### config.mk
export PLATFORM = ihp-sg13g2
export DESIGN_NAME = soc_ifc_rst_seq
export DESIGN_NICKNAME = d
export VERILOG_FILES = /design/src/rtl/soc_ifc_pkg.sv /design/src/rtl/soc_ifc_rst_dom_ctrl.sv /design/src/rtl/soc_ifc_rst_seq.sv
export SDC_FILE = /design/constraint.sdc
export NUM_CORES = 1
export LEC_CHECK = 0
export ABC_AREA = 1
export BUFFER_PORTS_ARGS = -buffer_cell sg13g2_buf_2
export CORE_MARGIN = 22
export CORE_UTILIZATION = 55
export DETAILED_ROUTE_END_ITERATION = 10
export PLACE_DENSITY = 0.74
export SYNTH_ARGS = -nofsm -noshare
export SYNTH_HDL_FRONTEND = slang
export SYNTH_SLANG_ARGS = --single-unit
### constraint.sdc
create_clock -name clk -period 2.1 [get_ports clk]
set_input_delay 0.42 -clock clk [delete_from_list [all_inputs] [get_ports clk]]
set_output_delay 0.42 -clock clk [all_outputs]
set_load 0.01 [all_outputs]
### src/rtl/soc_ifc_pkg.sv
`default_nettype none
// ============================================================================
// Module   : soc_ifc_pkg
// Purpose  : State encodings shared by the SoC-interface reset sequencer.
// Revision : 1.0
// ============================================================================
package soc_ifc_pkg;

    typedef enum logic [1:0] {
        BOOT_IDLE  = 2'd0,
        BOOT_FUSE  = 2'd1,
        BOOT_BRKPT = 2'd2,
        BOOT_DONE  = 2'd3
    } boot_seq_state_e;

    typedef enum logic [1:0] {
        DOM_HOLD  = 2'd0,
        DOM_RUN   = 2'd1,
        DOM_FWRST = 2'd2,
        DOM_WAIT  = 2'd3
    } dom_state_e;

endpackage : soc_ifc_pkg
`default_nettype wire

### src/rtl/soc_ifc_rst_dom_ctrl.sv
`default_nettype none
// ============================================================================
// Module   : soc_ifc_rst_dom_ctrl
// Purpose  : One core reset domain: FW-update reset FSM, hold-off counter,
//            sticky executed flag and reset synchroniser chain.
// Revision : 1.0
// ============================================================================
module soc_ifc_rst_dom_ctrl
    import soc_ifc_pkg::*;
#(
    parameter int SYNC_STAGES = 2,
    parameter int WAIT_W      = 8
) (
    input  logic              clk,
    input  logic              cptra_rst_b,
    input  logic              boot_done_i,
    input  logic              brkpt_i,
    input  logic              brkpt_continue_i,
    input  logic              rst_req_i,
    input  logic [WAIT_W-1:0] wait_cycles_i,
    output logic              rst_b_o,
    output logic              unlock_o,
    output logic              rst_executed_o,
    output logic              rst_window_o
);

    localparam logic [WAIT_W-1:0] c_cnt_one = WAIT_W'(1);

    dom_state_e             state_q;
    logic [WAIT_W-1:0]      cnt_q;
    logic                   unlock_q;
    logic                   executed_q;
    logic                   window_q;
    logic [SYNC_STAGES-1:0] sync_q;
    logic                   rst_req_d;
    logic                   stall;

    assign rst_req_d = (state_q == DOM_RUN);
    assign stall     = brkpt_i & ~brkpt_continue_i;

    always_ff @(posedge clk or negedge cptra_rst_b) begin
        if (!cptra_rst_b) begin
            state_q    <= DOM_HOLD;
            cnt_q      <= '0;
            unlock_q   <= 1'b0;
            executed_q <= 1'b0;
            window_q   <= 1'b0;
        end else begin
            unlock_q <= 1'b0;
            case (state_q)
                DOM_HOLD: begin
                    if (boot_done_i) begin
                        state_q <= DOM_RUN;
                    end
                end
                DOM_RUN: begin
                    if (rst_req_i) begin
                        state_q    <= DOM_FWRST;
                        executed_q <= 1'b1;
                        window_q   <= 1'b1;
                    end
                end
                DOM_FWRST: begin
                    // Wait for the whole chain to drain so a 1 still in flight
                    // (request taken on the first RUN cycle) cannot leak into WAIT.
                    if (sync_q == '0) begin
                        state_q  <= DOM_WAIT;
                        cnt_q    <= wait_cycles_i;
                        window_q <= 1'b0;
                    end
                end
                DOM_WAIT: begin
                    if (cnt_q != '0) begin
                        cnt_q <= cnt_q - c_cnt_one;
                    end else if (!stall) begin
                        state_q  <= DOM_RUN;
                        unlock_q <= 1'b1;
                    end
                end
                default: state_q <= DOM_HOLD;
            endcase
        end
    end

    always_ff @(posedge clk or negedge cptra_rst_b) begin
        if (!cptra_rst_b) begin
            sync_q <= '0;
        end else begin
            sync_q <= {sync_q[SYNC_STAGES-2:0], rst_req_d};
        end
    end

    assign rst_b_o        = sync_q[SYNC_STAGES-1];
    assign unlock_o       = unlock_q;
    assign rst_executed_o = executed_q;
    assign rst_window_o   = window_q;

    a_dom_known: assert property (@(posedge clk) disable iff (!cptra_rst_b)
        !$isunknown({state_q, cnt_q, unlock_q, executed_q, window_q, sync_q}));

    a_dom_held_in_wait: assert property (@(posedge clk) disable iff (!cptra_rst_b)
        (state_q == DOM_WAIT) |-> !rst_b_o);

    a_dom_unlock_from_run: assert property (@(posedge clk) disable iff (!cptra_rst_b)
        unlock_o |-> (state_q == DOM_RUN));

endmodule : soc_ifc_rst_dom_ctrl
`default_nettype wire

### src/rtl/soc_ifc_rst_seq.sv
`default_nettype none
// ============================================================================
// Module   : soc_ifc_rst_seq
// Purpose  : Boot/reset sequencer: fuse handshake, debug breakpoint, non-core
//            reset release and NUM_DOM independent core reset domains.
// Revision : 1.0
// ============================================================================
module soc_ifc_rst_seq
    import soc_ifc_pkg::*;
#(
    parameter int NUM_DOM     = 2,
    parameter int SYNC_STAGES = 2,
    parameter int WAIT_W      = 8
) (
    input  logic               clk,
    input  logic               cptra_rst_b,
    input  logic               fuse_done,
    input  logic               fuse_wr_done_observed,
    input  logic               brkpt,
    input  logic               brkpt_continue,
    input  logic [NUM_DOM-1:0] dom_rst_req,
    input  logic [WAIT_W-1:0]  wait_cycles,
    output logic               ready_for_fuses,
    output logic               noncore_rst_b,
    output logic [NUM_DOM-1:0] dom_rst_b,
    output logic [NUM_DOM-1:0] dom_unlock,
    output logic [NUM_DOM-1:0] dom_rst_executed,
    output logic [NUM_DOM-1:0] dom_rst_window
);

    boot_seq_state_e        boot_state_q;
    logic                   ready_q;
    logic                   noncore_req_d;
    logic [SYNC_STAGES-1:0] noncore_sync_q;
    logic [NUM_DOM-1:0]     dom_sync_rst_b;

    always_ff @(posedge clk or negedge cptra_rst_b) begin
        if (!cptra_rst_b) begin
            boot_state_q <= BOOT_IDLE;
            ready_q      <= 1'b0;
        end else begin
            case (boot_state_q)
                BOOT_IDLE: begin
                    boot_state_q <= BOOT_FUSE;
                    ready_q      <= 1'b1;
                end
                BOOT_FUSE: begin
                    if (fuse_done && fuse_wr_done_observed) begin
                        boot_state_q <= brkpt ? BOOT_BRKPT : BOOT_DONE;
                        ready_q      <= 1'b0;
                    end
                end
                BOOT_BRKPT: begin
                    if (brkpt_continue) begin
                        boot_state_q <= BOOT_DONE;
                    end
                end
                default: ;  // DONE is terminal until the next cptra_rst_b
            endcase
        end
    end

    assign noncore_req_d = (boot_state_q == BOOT_DONE);

    always_ff @(posedge clk or negedge cptra_rst_b) begin
        if (!cptra_rst_b) begin
            noncore_sync_q <= '0;
        end else begin
            noncore_sync_q <= {noncore_sync_q[SYNC_STAGES-2:0], noncore_req_d};
        end
    end

    assign ready_for_fuses = ready_q;
    assign noncore_rst_b   = noncore_sync_q[SYNC_STAGES-1];

    generate
        for (genvar i = 0; i < NUM_DOM; i++) begin : g_dom
            soc_ifc_rst_dom_ctrl #(
                .SYNC_STAGES (SYNC_STAGES),
                .WAIT_W      (WAIT_W)
            ) u_dom_ctrl (
                .clk              (clk),
                .cptra_rst_b      (cptra_rst_b),
                .boot_done_i      (noncore_req_d),
                .brkpt_i          (brkpt),
                .brkpt_continue_i (brkpt_continue),
                .rst_req_i        (dom_rst_req[i]),
                .wait_cycles_i    (wait_cycles),
                .rst_b_o          (dom_sync_rst_b[i]),
                .unlock_o         (dom_unlock[i]),
                .rst_executed_o   (dom_rst_executed[i]),
                .rst_window_o     (dom_rst_window[i])
            );
        end
    endgenerate

    // A domain can only be out of reset while the non-core is out of reset.
    assign dom_rst_b = dom_sync_rst_b & {NUM_DOM{noncore_rst_b}};

    a_top_known: assert property (@(posedge clk) disable iff (!cptra_rst_b)
        !$isunknown({boot_state_q, ready_q, noncore_sync_q, dom_rst_b,
                     dom_unlock, dom_rst_executed, dom_rst_window}));

    a_noncore_held: assert property (@(posedge clk) disable iff (!cptra_rst_b)
        (boot_state_q != BOOT_DONE) |-> !noncore_rst_b);

    a_ready_in_fuse: assert property (@(posedge clk) disable iff (!cptra_rst_b)
        ready_for_fuses == (boot_state_q == BOOT_FUSE));

endmodule : soc_ifc_rst_seq
`default_nettype wire

# After elaboration in Yosys (flattened, before gate mapping)
# Index checks and enable logic that the tools add are counted.
[word_totals]
regBits = 35
elab_cells = 100
inputBits = 16
output_inout_bits = 10
[classes]
muxes = 33
reduce_logical = 24
addsub = 2
eq_ne = 23
bitwise = 3
[op_table]
columns = ["cell", "n"]
rows = [
  ["2-to-1 mux 8 bit", 4],
  ["case mux 8 bit (2 select lines)", 2],
  ["2-to-1 mux 2 bit", 10],
  ["!= test 2 bit (second input constant)", 10],
  ["case mux 2 bit (4 select lines)", 2],
  ["nonzero test 8 bit", 2],
  ["subtractor 8 x 1 -> 8 bit (second input constant)", 2],
  ["AND reduction 3 bit", 5],
  ["== test 2 bit (second input constant)", 6],
  ["2-to-1 mux 1 bit", 11],
  ["zero test 2 bit", 5],
  ["AND reduction 5 bit", 2],
  ["nonzero test 2 bit", 5],
  ["!= test 2 x 1 -> 1 bit (second input constant)", 4],
  ["== test 2 x 1 -> 1 bit (second input constant)", 3],
  ["case mux 1 bit (2 select lines)", 3],
  ["case mux 2 bit (3 select lines)", 1],
  ["AND reduction 2 bit", 3],
  ["nonzero test 3 bit", 1],
  ["AND 2 bit", 1],
  ["AND 1 bit", 1],
  ["logical AND 1 bit", 1],
  ["NOT 1 bit", 1],
]

# Longest topological paths before layout
# Gate-level depths: netlist of run 1.
[logic_depth]
depth_word = 5
ltp_mapped = 9
depth_no_buf = 9

# Modules after synthesis
# From an unflattened synthesis of run 1, not the netlist that was laid out.
[hier_totals]
cells_unflattened = 243
area_unflattened_um2 = 3407.4
[modules_own_cells]
columns = ["module", "seq_area_each_um2", "area_each_um2", "n_inst", "cells_per_inst"]
rows = [
  ["soc_ifc_rst_dom_ctrl (g_dom[1].u_dom_ctrl)", 734.8, 1516.8, 1, 111],
  ["soc_ifc_rst_dom_ctrl (g_dom[0].u_dom_ctrl)", 734.8, 1478.7, 1, 107],
  ["soc_ifc_rst_seq", 244.9, 411.9, 1, 25],
]

# Worst setup path after synthesis of run 1
# Ideal clock, no wire load.
[synth_timing]
path_type = "reg2reg"
start = "reg g_dom[1].u_dom_ctrl.cnt_q[0]"
end = "reg g_dom[1].u_dom_ctrl.cnt_q[0]"
path_slack_ns = 1.113
required_ns = 1.980
setup_ns = 0.120
path_buffers = 0
path_stages_with_launch = 9
t_arrival_ns = 0.867
synth_period_minus_slack_ns = 0.987
cell_sequence = "dfrbpq_1 -> nor2_2 -> nand4_1 -> nor3_2 -> nand2_2 -> nand2_2 -> nand2_2 -> nand2_1 -> nand2_1"
[synth_via]
elab_chain_cells = 3
word_cells_on_any_way = 6
cone_classes = "add/sub: 1; eq/ne: 1; mux: 2; reduce/logical: 2"
[synth_rtl]
columns = ["element", "line", "rtl"]
rows = [
  ["start: declaration", "soc_ifc_rst_dom_ctrl.sv:30", "logic [WAIT_W-1:0] cnt_q;"],
  ["start signal: assignment", "soc_ifc_rst_dom_ctrl.sv:68", "cnt_q <= wait_cycles_i;"],
  ["start signal: assignment", "soc_ifc_rst_dom_ctrl.sv:74", "cnt_q <= cnt_q - c_cnt_one;"],
  ["subtractor 8 x 1 -> 8 bit / nonzero test 8 bit (equally long branches)", "soc_ifc_rst_dom_ctrl.sv:74, soc_ifc_rst_dom_ctrl.sv:73", ""],
  ["2-to-1 mux 8 bit / != test 2 x 1 -> 1 bit (equally long branches)", "-", ""],
  ["case mux 8 bit (2 select lines) / AND reduction 3 bit (equally long branches)", "-", ""],
]
# Several ways; a longest one is shown, not always the timed one. The select of a mux whose other input is x is not followed.
# A chain may end at the register's enable or synchronous reset.

# Final worst setup path of run 1
[layout_timing]
start = "reg g_dom[1].u_dom_ctrl.cnt_q[0]"
end = "reg g_dom[1].u_dom_ctrl.cnt_q[2]"
# The elaborated chain is that of the path after synthesis.

==> results of run 1 <==
[registers in the layout, summed over array words and instances (netlist names)]
register,flops
g_dom.u_dom_ctrl.cnt_q,16
g_dom.u_dom_ctrl.rst_executed_o,2
g_dom.u_dom_ctrl.unlock_o,2
g_dom.u_dom_ctrl.rst_window_o,2
g_dom.u_dom_ctrl.state_q,4
g_dom.u_dom_ctrl.sync_q,4
noncore_sync_q,2
ready_for_fuses,1
boot_state_q,2
[cell type report]
class / count / area share
flip-flops and latches: 35 / 0.4517
multi-input cells: 167 / 0.3772
repair buffers: 37 / 0.08270
inverters: 32 / 0.04685
clock buffers: 9 / 0.03442
clock inverters: 5 / 0.007170
[metrics by stage]
| stage | std cells | total power (uW) | hold slack [ns] | util |
|---|---|---|---|---|
| global placement | 271 | 2047 | 0.1847 | 0.6188 |
| CTS | 285 | 2386 | 0.2062 | 0.6457 |
| finish | 285 | 2377 | 0.2060 | 0.6457 |
| global route | 285 | 2539 | 0.2078 | 0.6457 |
| detailed placement | 271 | 2061 | 0.1921 | 0.6188 |
| floorplan | 240 | 1862 | 0.1836 | - |
[report_power, final]
group / total [uW] / switching [uW] / internal, uW
sequential: 1320 / 116 / 1210
clock: 322 / 158 / 164
combinational: 730 / 446 / 284
[worst max path at each step]
| stage | from | end | slack [ns] |
|---|---|---|---|
| finish | g_dom[1].u_dom_ctrl.cnt_q[0] | g_dom[1].u_dom_ctrl.cnt_q[2] | 0.81 |
| global route | g_dom[1].u_dom_ctrl.cnt_q[0] | g_dom[1].u_dom_ctrl.cnt_q[2] | 0.69 |
| CTS | g_dom[1].u_dom_ctrl.cnt_q[0] | g_dom[1].u_dom_ctrl.cnt_q[2] | 0.82 |
| detailed placement | g_dom[1].u_dom_ctrl.cnt_q[0] | g_dom[1].u_dom_ctrl.cnt_q[2] | 0.84 |
| global placement | g_dom[1].u_dom_ctrl.cnt_q[0] | g_dom[1].u_dom_ctrl.cnt_q[5] | 0.90 |
| floorplan | g_dom[1].u_dom_ctrl.cnt_q[0] | g_dom[1].u_dom_ctrl.cnt_q[0] | 1.11 |
[worst register-to-register path, stage by stage, from the launching register on]
cell      delay (ns)
dfrbpq_1        0.22
nor2_2          0.10
nand4_1         0.16
nor3_2          0.14
nand2_2         0.08
nand2_2         0.05
buf_1           0.15
nand2_2         0.16
nand2_1         0.07
nand2_1         0.05
[cell families after synthesis]
| group | count (synthesis) | share of synthesized area |
|---|---|---|
| simple gates | 131 | 0.3201 |
| buf+inv | 38 | 0.06573 |
| flops | 35 | 0.5092 |
| compound gates | 34 | 0.09642 |
| xor+xnor | 2 | 0.008621 |
[layout by cell type, fill, tap and decap left out, types with 2 or more instances in the layout]
cell type and instances:
buf_1 12, dfrbpq_1 35, nor2b_1 3, buf_4 9, buf_2 25, nor2_1 17
inv_2 2, nand2_2 9, nand3_1 21, inv_1 35, xnor2_1 2, nor3_2 2
a21o_1 2, o21ai_1 23, nand4_1 4, a21oi_1 6, nor2_2 2, a22oi_1 2
nor3_1 4, nand2_1 67
[layer usage]
| metal | share of wire | up-vias |
|---|---|---|
| Metal5 | 0 | - |
| Metal4 | 0.014 | 0 |
| Metal3 | 0.44 | 24 |
| Metal2 | 0.55 | 686 |
| Metal1 | - | 885 |
==> flow_metrics.py, run 1 <==
metrics = {
    "sta": {
        "fin_crit_sh": 0.6125,
        "setup_tns_ns": 0,
        "rsz0062_at_grt": "false",
        "finalHoldViolCount": 0,
        "clock.fmax_ghz": 0.7775,
        "drv_fanout": 0,
        "fin_crit_ns": 1.286,
        "slew_viol_final": 0,
        "setup_ws_ns": 0.8138,
        "slew_headroom": 0.8804,
        "skew_ns": 0.005542,
        "worst_pin_slew_ns": 0.3000,
        "setup_viol": 0,
    },
    "cells_and_area": {
        "synthToLayoutAreaGrowth_pct": 12.72,
        "num-fill-cells": 311,
        "drive_gt1_frac": 0.1719,
        "final-seq-area_mm2": 0.001715,
        "num_antenna_cells": 0,
        "multi_input_area_mm2": 0.001432,
        "final_nets": 298,
        "fin_area_mm2": 0.003796,
    },
    "cts": {
        "post_cts_resized": 0,
        "htreeDepth": 3,
        "cts_root_buf": "buf_4",
        "tritoncts": "done",
        "hold_buffers": 0,
        "cts_buffers": 9,
        "insertion_delay_ns": 0.22,
        "clk_pin_slew_ns": 0.04,
        "clock-sinks": 35,
        "cts_setup_buffers": 0,
        "cts_buffer_depth": 2,
    },
    "floorplanning": {
        "core_mm2": 0.005879,
        "die_x_um": 122.3,
        "start_util": 0.5728,
        "io_pins": 26,
        "die_area_mm2": 0.01495,
        "num_rows": 20,
        "taps": 0,
        "fp.dieH_um": 122.3,
    },
    "logic_synthesis": {
        "ys_top_cells_by_count": "nand2_1 (67), dfrbpq_1 (35), inv_1 (30), o21ai_1 (23), nand3_1 (21)",
        "synth.most_common_cell": "nand2_1",
        "ys_types": 21,
        "synth_top_cell_area_share": 0.5092,
        "syn_inst": 240,
        "synth_area_leaders": "dfrbpq_1 (51%), nand2_1 (14%), o21ai_1 (6.2%)",
        "syn-cell-area_mm2": 0.003368,
        "ys_warn_count": 1,
        "ys_ff_latch": 35,
        "syn_avg_cell_area_um2": 14.03,
        "syn-num-nets": 256,
        "synth_area_leader_cell": "dfrbpq_1",
        "synth_seq_area_share": 0.5092,
        "ys.flop_type": "dfrbpq_1",
    },
    "global_route": {
        "first_global_vias": 1652,
        "grt_start_max_net_pins": 9,
        "use_metal4": 0,
        "grt-ovfl-total": 0,
        "grt_use_metal3": 0.09055,
        "track_usage": 0.05806,
        "antenna_found_initial": 0,
        "metal2_usage": 0.1491,
        "grt_busiest_layer": "Metal2",
        "grt_pass1_wl_um": 9295,
    },
    "detailed_routing": {
        "post_drt_wl_per_cell_um": 19.85,
        "first_iter_violations": 71,
        "wl_metal4_um": 82,
        "vias_per_cell": 5.596,
        "drt_first_pass_iters": 4,
        "drt-metal2-wl_um": 3101,
        "wl_metal3_um": 2473,
        "num_vias": 1595,
        "drtAntennaViolNets": 0,
        "drc": 0,
        "totalWireLength_um": 5658,
    },
    "critical_path": {
        "end_kind": "register",
        "worst_r2r_startpoint": "g_dom[1].u_dom_ctrl.cnt_q[0]",
        "critPathMostFrequentCell": "nand2_2",
        "path_buf_inv": 1,
        "cp_top_family": "simple AND/OR/NAND/NOR gates",
        "rr_worst_depth": 9,
        "arrival_ns": 1.40,
        "path_cells": "nor2_2 -> nand4_1 -> nor3_2 -> nand2_2 -> nand2_2 -> buf_1 -> nand2_2 -> nand2_1 -> nand2_1",
        "slowest_delay_ns": 0.22,
        "crit_fanout": 8,
        "cp_slowest_cell": "dfrbpq_1",
        "crit_type": "register to register",
        "cp_num_cells": 9,
        "crit_required_ns": 2.21,
        "crit_path_start_kind": "register",
        "r2r_slack_ns": 0.81,
        "r2r-end": "g_dom[1].u_dom_ctrl.cnt_q[2]",
    },
    "placement": {
        "hpwlAfterDp_um": 4414,
        "pre_cts_ws_ns": 0.8370,
        "placed_area_mm2": 0.003638,
        "routabilityCongestion": 0.4897,
        "port_buffers": 25,
    },
    "worst_hold_path": {
        "min_path_type": "register to register",
        "hold_path_depth": 0,
        "min_to": "noncore_sync_q[1]",
        "min_from": "noncore_sync_q[0]",
    },
    "pwr": {
        "p_per_area_mw_per_mm2": 626.3,
        "leakage_uw": 0.1480,
        "ir_drop_uv": 10590,
    },
    "job": {
        "cap_violations": 0,
    },
    "run_status": {
        "status": "completed",
    },
}
Note: power is estimated with default switching activity, not from simulation.
==> run 2, diff against run 1 <==
--- a/config.mk
+++ b/config.mk
@@ -5,12 +5,12 @@
 export SDC_FILE = /design/constraint.sdc
 export NUM_CORES = 1
 export LEC_CHECK = 0
-export ABC_AREA = 1
+export ABC_AREA = 0
 export BUFFER_PORTS_ARGS = -buffer_cell sg13g2_buf_2
 export CORE_MARGIN = 22
-export CORE_UTILIZATION = 55
+export CORE_UTILIZATION = 51
 export DETAILED_ROUTE_END_ITERATION = 10
-export PLACE_DENSITY = 0.74
+export PLACE_DENSITY = 0.73
 export SYNTH_ARGS = -nofsm -noshare
 export SYNTH_HDL_FRONTEND = slang
 export SYNTH_SLANG_ARGS = --single-unit
==> constraint.sdc (replaced) <==
create_clock -name clk -period 1.09 [get_ports clk]
set_input_delay 0.218 -clock clk [delete_from_list [all_inputs] [get_ports clk]]
set_output_delay 0.218 -clock clk [all_outputs]
set_load 0.01 [all_outputs]
==> run 2 against run 1 <==
  * Utilization decreased by 3.8 points
  * Cell count decreased by 15%
  * Clock-buffer cell count unchanged
  * Wire length increased by 2.2%
  * Clock skew decreased by 0.0011 ns
  * Critical path depth decreased by 5
  * Flip-flop and latch count unchanged
  * Combinational power increased by 55%
  * Critical path type unchanged
==> flow_metrics.py, run 2 <==
metrics = {
    "sta": {
        "worst_pin_slew_ns": 0.2987,
        "setup_ws_ns": 0.08354,
        "rsz0062_at_grt": "false",
        "skew_ns": 0.004455,
        "setup_viol": 0,
        "finalHoldViolCount": 0,
        "slew_viol_final": 0,
        "drv_fanout": 0,
        "setup_tns_ns": 0,
        "clock.fmax_ghz": 0.9936,
        "slew_headroom": 0.8809,
        "fin_crit_ns": 1.006,
        "fin_crit_sh": 0.9234,
    },
    "logic_synthesis": {
        "synth_seq_area_share": 0.5333,
        "ys_top_cells_by_count": "dfrbpq_1 (35), o21ai_1 (20), inv_1 (16), a21oi_1 (14), nand2_1 (14)",
        "syn-cell-area_mm2": 0.003215,
        "ys_ff_latch": 35,
        "ys_warn_count": 1,
        "syn_inst": 195,
        "syn-num-nets": 211,
        "ys.flop_type": "dfrbpq_1",
        "synth_top_cell_area_share": 0.5333,
        "ys_types": 26,
        "synth_area_leader_cell": "dfrbpq_1",
        "syn_avg_cell_area_um2": 16.49,
        "synth.most_common_cell": "dfrbpq_1",
        "synth_area_leaders": "dfrbpq_1 (53%), o21ai_1 (5.6%), a21oi_1 (4.0%)",
    },
    "global_route": {
        "antenna_found_initial": 0,
        "track_usage": 0.05463,
        "first_global_vias": 1544,
        "grt_start_max_net_pins": 9,
        "grt-ovfl-total": 0,
        "grt_pass1_wl_um": 9388,
    },
    "placement": {
        "dp.cells": 225,
        "port_buffers": 25,
        "hpwlAfterDp_um": 4550,
        "pre_cts_ws_ns": 0.06449,
        "placed_area_mm2": 0.003442,
        "routabilityCongestion": 0.5219,
    },
    "cells_and_area": {
        "drive_gt1_frac": 0.1784,
        "final_common_cell": "dfrbpq_1",
        "mostFrequentLayoutCells": "dfrbpq_1 (35), buf_2 (27), inv_1 (21), o21ai_1 (20)",
        "reg.largest.list": "g_dom.u_dom_ctrl.cnt_q x16, g_dom.u_dom_ctrl.state_q x4, g_dom.u_dom_ctrl.sync_q x4",
        "post-route-util": 0.6076,
        "largest_reg_flops": 16,
        "instances_no_fill": 241,
        "largest-register": "g_dom.u_dom_ctrl.cnt_q",
        "num_antenna_cells": 0,
        "final_nets": 254,
        "fin_area_mm2": 0.003638,
        "synthToLayoutAreaGrowth_pct": 13.15,
    },
    "worst_hold_path": {
        "min_path_type": "input pin to register",
        "min_from": "brkpt_continue",
    },
    "floorplanning": {
        "fp.dieH_um": 123.4,
        "io_pins": 26,
        "start_util": 0.5370,
        "die_area_mm2": 0.01523,
        "num_rows": 20,
        "taps": 0,
        "core_mm2": 0.005988,
        "die_x_um": 123.4,
    },
    "detailed_routing": {
        "wl_metal3_um": 2717,
        "vias_per_cell": 6.274,
        "totalWireLength_um": 5785,
        "wl_metal4_um": 96,
        "num_vias": 1512,
        "first_iter_violations": 58,
        "drt_first_pass_iters": 4,
        "drtAntennaViolNets": 0,
        "post_drt_wl_per_cell_um": 24.00,
        "drc": 0,
        "drt-metal2-wl_um": 2972,
    },
    "cts": {
        "insertion_delay_ns": 0.22,
        "cts_buffer_depth": 2,
        "cts_root_buf": "buf_4",
        "cts_buffers": 9,
        "clock-sinks": 35,
        "tritoncts": "done",
        "clk_pin_slew_ns": 0.04,
        "htreeDepth": 3,
    },
    "pwr": {
        "switching_share": 0.2699,
        "leakage_uw": 0.1602,
        "ir_drop_uv": 9934,
        "clockPowerShare": 0.143,
        "power.share.combinational": 0.264,
        "p_int_uw": 3136,
        "pwr-share-seq": 0.593,
        "p_sw_uw": 1160,
        "p_per_area_mw_per_mm2": 1181,
    },
    "run_status": {
        "status": "completed",
    },
    "critical_path": {
        "worst_r2r_startpoint": "g_dom[0].u_dom_ctrl.cnt_q[3]",
        "cp_slowest_cell": "nor4_1",
        "crit_path_start_kind": "register",
        "slowest_delay_ns": 0.25,
        "crit_fanout": 5,
        "crit_type": "register to register",
        "setup.worst_path.start": "g_dom[0].u_dom_ctrl.cnt_q[3]",
        "arrival_ns": 1.11,
        "crit_required_ns": 1.19,
        "end_kind": "register",
        "path_cells": "or2_1 -> nor4_1 -> a21o_1 -> a22oi_1",
    },
    "job": {
        "cap_violations": 0,
    },
}
[run 2: cell types whose count changed after synthesis, sizes merged, moves of 5 or more]
cell / previous run / this run
inv: 32 / 16
nor2: 19 / 12
nand3: 21 / 11
or2: 1 / 6
nor4: 0 / 6
nand2: 76 / 16
and2: 0 / 11
a21oi: 6 / 14
[run 2: final timing paths]
path	to	slack [ns]	cells past startpoint
worst max-delay path	g_dom[0].u_dom_ctrl.cnt_q[0]	0.08	4
worst min-delay path	boot_state_q[0]	0.19	3
worst max register to register	g_dom[0].u_dom_ctrl.cnt_q[0]	0.08	4
worst min register to register	noncore_sync_q[1]	0.20	0
max in group asynchronous	g_dom[0].u_dom_ctrl.cnt_q[3]	0.53	2
min in group asynchronous	boot_state_q[1]	0.24	1
[run 2: worst max-delay path: cells and delay by family, from the launching register on]
family	cells	cell delay, ns
AOI/OAI and AO/OA	2	0.27
DFF	1	0.22
and+or+nand+nor	2	0.41
[run 2: layout make-up]
| class | count | area (um2) |
|---|---|---|
| Sequential cell | 35 | 1715 |
| Fill cell | 344 | 2350 |
| Inverter | 16 | 87.09 |
| Multi-Input combinational cell | 135 | 1332 |
| Clock buffer | 9 | 130.6 |
| Clock inverter | 5 | 27.22 |
| Timing Repair Buffer | 41 | 346.6 |
[run 2: per-layer routing]
| metal | share of wire | vias up | track usage |
|---|---|---|---|
| Metal1 | - | 792 | - |
| Metal2 | 0.51 | 698 | 0.1353 |
| Metal3 | 0.47 | 22 | 0.08890 |
| Metal4 | 0.017 | 0 | 0 |
| Metal5 | 0 | - | 0 |
[run 2: kinds of logic (layout without fill, tap and decap cells)]
family	count (synthesis)	count (layout)	share of synthesized area
multiplexers	3	3	0.01693
AO/OA/AOI/OAI	45	45	0.1394
AND/OR/NAND/NOR	87	87	0.2511
flip-flops	35	35	0.5333
buffers and inverters	25	71	0.05926
[run 2: stage by stage]
stage	hold WS [ns]	total power (uW)
after floorplan	0.1836	3343
after global placement	0.1848	3618
after detailed placement	0.1898	3662
after CTS	0.1883	4281
after global routing	0.1838	4541
final	0.1946	4296
[run 2: repair_timing]
action / in CTS / in global routing
hold buffers: 0 / 0
gates resized for setup: 0 / 2
setup buffers: 0 / 2
setup endpoints to repair: 0 / 4
[run 2: power by group through the flow]
stage / Combinational, uW / Sequential [uW] / Clock [uW]
after global placement: 1080 / 2530 / 0
after detailed placement: 1110 / 2550 / 0
after CTS: 1120 / 2530 / 632
final: 1130 / 2550 / 616
after floorplan: 861 / 2480 / 0
after global routing: 1270 / 2590 / 680
==> run 3, diff against run 2 <==
--- a/config.mk
+++ b/config.mk
@@ -10,7 +10,7 @@
 export CORE_MARGIN = 22
 export CORE_UTILIZATION = 51
 export DETAILED_ROUTE_END_ITERATION = 10
-export PLACE_DENSITY = 0.73
+export PLACE_DENSITY = 0.88
 export SYNTH_ARGS = -nofsm -noshare
 export SYNTH_HDL_FRONTEND = slang
 export SYNTH_SLANG_ARGS = --single-unit
==> run 3 against run 2 <==
  * Clock-buffer cell count did not move
  * Critical path depth is the same
  * Flip-flop and latch count stayed put
  * Combinational power about the same
==> flow_metrics.py, run 3 (synthesized netlist as in run 2, its figures left out) <==
metrics = {
    "run_status": {
        "status": "completed",
    },
    "floorplanning": {
        "io_pins": 26,
        "num_rows": 20,
        "start_util": 0.5370,
        "die_x_um": 123.4,
        "core_mm2": 0.005988,
        "die_area_mm2": 0.01523,
        "fp.dieH_um": 123.4,
        "taps": 0,
    },
    "job": {
        "cap_violations": 0,
    },
    "placement": {
        "pre_cts_ws_ns": 0.07993,
        "port_buffers": 25,
        "routabilityCongestion": 0.4996,
        "hpwlAfterDp_um": 4339,
    },
    "detailed_routing": {
        "drt_first_pass_iters": 4,
        "drtAntennaViolNets": 0,
        "post_drt_wl_per_cell_um": 23.11,
        "num_vias": 1492,
        "totalWireLength_um": 5546,
        "drc": 0,
        "vias_per_cell": 6.217,
        "first_iter_violations": 107,
    },
    "sta": {
        "rsz0062_at_grt": "false",
        "slew_viol_final": 0,
        "setup_ws_ns": 0.08178,
        "skew_ns": 0.003270,
        "clock.fmax_ghz": 0.9918,
        "finalHoldViolCount": 0,
        "worst_pin_slew_ns": 0.2738,
        "fin_crit_ns": 1.008,
        "setup_viol": 0,
        "slew_headroom": 0.8908,
        "setup_tns_ns": 0,
        "fin_crit_sh": 0.9250,
        "drv_fanout": 0,
    },
    "cells_and_area": {
        "final-seq-area_mm2": 0.001715,
        "drive_gt1_frac": 0.1625,
        "multi_input_area_mm2": 0.001310,
        "reg.largest.list": "g_dom.u_dom_ctrl.cnt_q x16, g_dom.u_dom_ctrl.state_q x4, g_dom.u_dom_ctrl.sync_q x4",
        "num_antenna_cells": 0,
        "num-fill-cells": 326,
        "largest_reg_flops": 16,
        "synthToLayoutAreaGrowth_pct": 12.13,
        "largest-register": "g_dom.u_dom_ctrl.cnt_q",
        "final_common_cell": "dfrbpq_1",
        "mostFrequentLayoutCells": "dfrbpq_1 (35), buf_2 (25), inv_1 (21), o21ai_1 (20), buf_1 (15)",
        "final_nets": 253,
    },
    "critical_path": {
        "rr_worst_depth": 4,
        "end_kind": "register",
        "crit_fanout": 6,
        "crit_required_ns": 1.21,
        "crit_type": "register to register",
        "worst_r2r_startpoint": "g_dom[1].u_dom_ctrl.cnt_q[0]",
        "arrival_ns": 1.12,
        "crit_path_start_kind": "register",
        "r2r_slack_ns": 0.08,
        "r2r-end": "g_dom[1].u_dom_ctrl.cnt_q[7]",
    },
    "worst_hold_path": {
        "min_from": "brkpt_continue",
        "hold_path_depth": 3,
        "min_path_type": "input pin to register",
        "min_to": "boot_state_q[0]",
    },
    "pwr": {
        "leakage_uw": 0.1660,
        "p_per_area_mw_per_mm2": 1187,
        "pwr-share-seq": 0.588,
        "power.share.combinational": 0.266,
        "ir_drop_uv": 11190,
        "clockPowerShare": 0.146,
        "p_int_uw": 3132,
        "p_sw_uw": 1146,
        "switching_share": 0.2679,
    },
    "global_route": {
        "grt_pass1_wl_um": 8978,
        "track_usage": 0.05279,
        "grt-ovfl-total": 0,
        "grt_start_max_net_pins": 9,
        "first_global_vias": 1503,
        "antenna_found_initial": 0,
    },
    "cts": {
        "cts_buffers": 9,
        "tritoncts": "done",
        "cts_buffer_depth": 2,
        "htreeDepth": 3,
        "insertion_delay_ns": 0.23,
        "clock-sinks": 35,
        "clk_pin_slew_ns": 0.04,
        "cts_root_buf": "buf_4",
    },
}
## run 3: cell count changes in the layout (fill, tap and decap cells not counted), sizes merged
cell / change
buf: -1
## run 3: cell type report
class                      instances  area share
sequential                        35      0.4756
clock inverter                     5    0.007549
multi-input combinational        135      0.3634
timing repair buffer              40     0.09311
clock buffer                       9     0.03624
inverter                          16     0.02416
## run 3: power by group through the flow
stage                     clock network, uW  registers, uW  logic, uW
after floorplan                           0           2480        861
after global placement                    0           2520       1100
after detailed placement                  0           2530       1130
after CTS                               632           2510       1140
after global routing                    686           2560       1280
final                                   624           2520       1140
## run 3: metrics by stage
stage	instances	util	area, um2	power (uW)	hold WS (ns)
floorplan	195	-	3215	3343	0.1836
global placement	226	0.5758	3447	3624	0.1846
detailed placement	226	0.5758	3447	3658	0.1842
CTS	240	0.6021	3605	4281	0.1794
global route	240	0.6021	3605	4522	0.1773
finish	240	0.6021	3605	4278	0.1797
## run 3: worst max path at each step
stage                                              end  slack, ns                      startpoint  depth (start not counted)
after floorplan           g_dom[0].u_dom_ctrl.cnt_q[7]       0.07  g_dom[0].u_dom_ctrl.state_q[0]                          5
after global placement    g_dom[1].u_dom_ctrl.cnt_q[7]       0.12    g_dom[1].u_dom_ctrl.cnt_q[0]                          4
after detailed placement  g_dom[0].u_dom_ctrl.cnt_q[7]       0.08  g_dom[0].u_dom_ctrl.state_q[0]                          4
after CTS                 g_dom[0].u_dom_ctrl.cnt_q[7]       0.07  g_dom[0].u_dom_ctrl.state_q[0]                          4
after global routing      g_dom[1].u_dom_ctrl.cnt_q[7]      0.008    g_dom[1].u_dom_ctrl.cnt_q[0]                          4
final                     g_dom[1].u_dom_ctrl.cnt_q[7]       0.08    g_dom[1].u_dom_ctrl.cnt_q[0]                          4
## run 3: repair_timing
item                                   CTS  global route
hold buffers                             0             0
endpoints found under the hold margin    0             0
gates resized for setup                  0             0
setup buffers                            0             0
setup endpoints to repair                0             3
## run 3: per-layer routing
layer | wire [um] | share of wire | up-vias | global-route usage
Metal1 | - | - | 790 | -
Metal2 | 2758 | 0.50 | 665 | 0.1286
Metal3 | 2649 | 0.48 | 37 | 0.08753
Metal4 | 137 | 0.025 | 0 | 0
Metal5 | 0 | 0 | - | 0
## run 3: worst max-delay path, stage by stage, from the launching register on
cell and delay, ns:
dfrbpq_1 0.22, or4_1 0.27, nor4_1 0.17, nand3b_1 0.14
and2_1 0.10
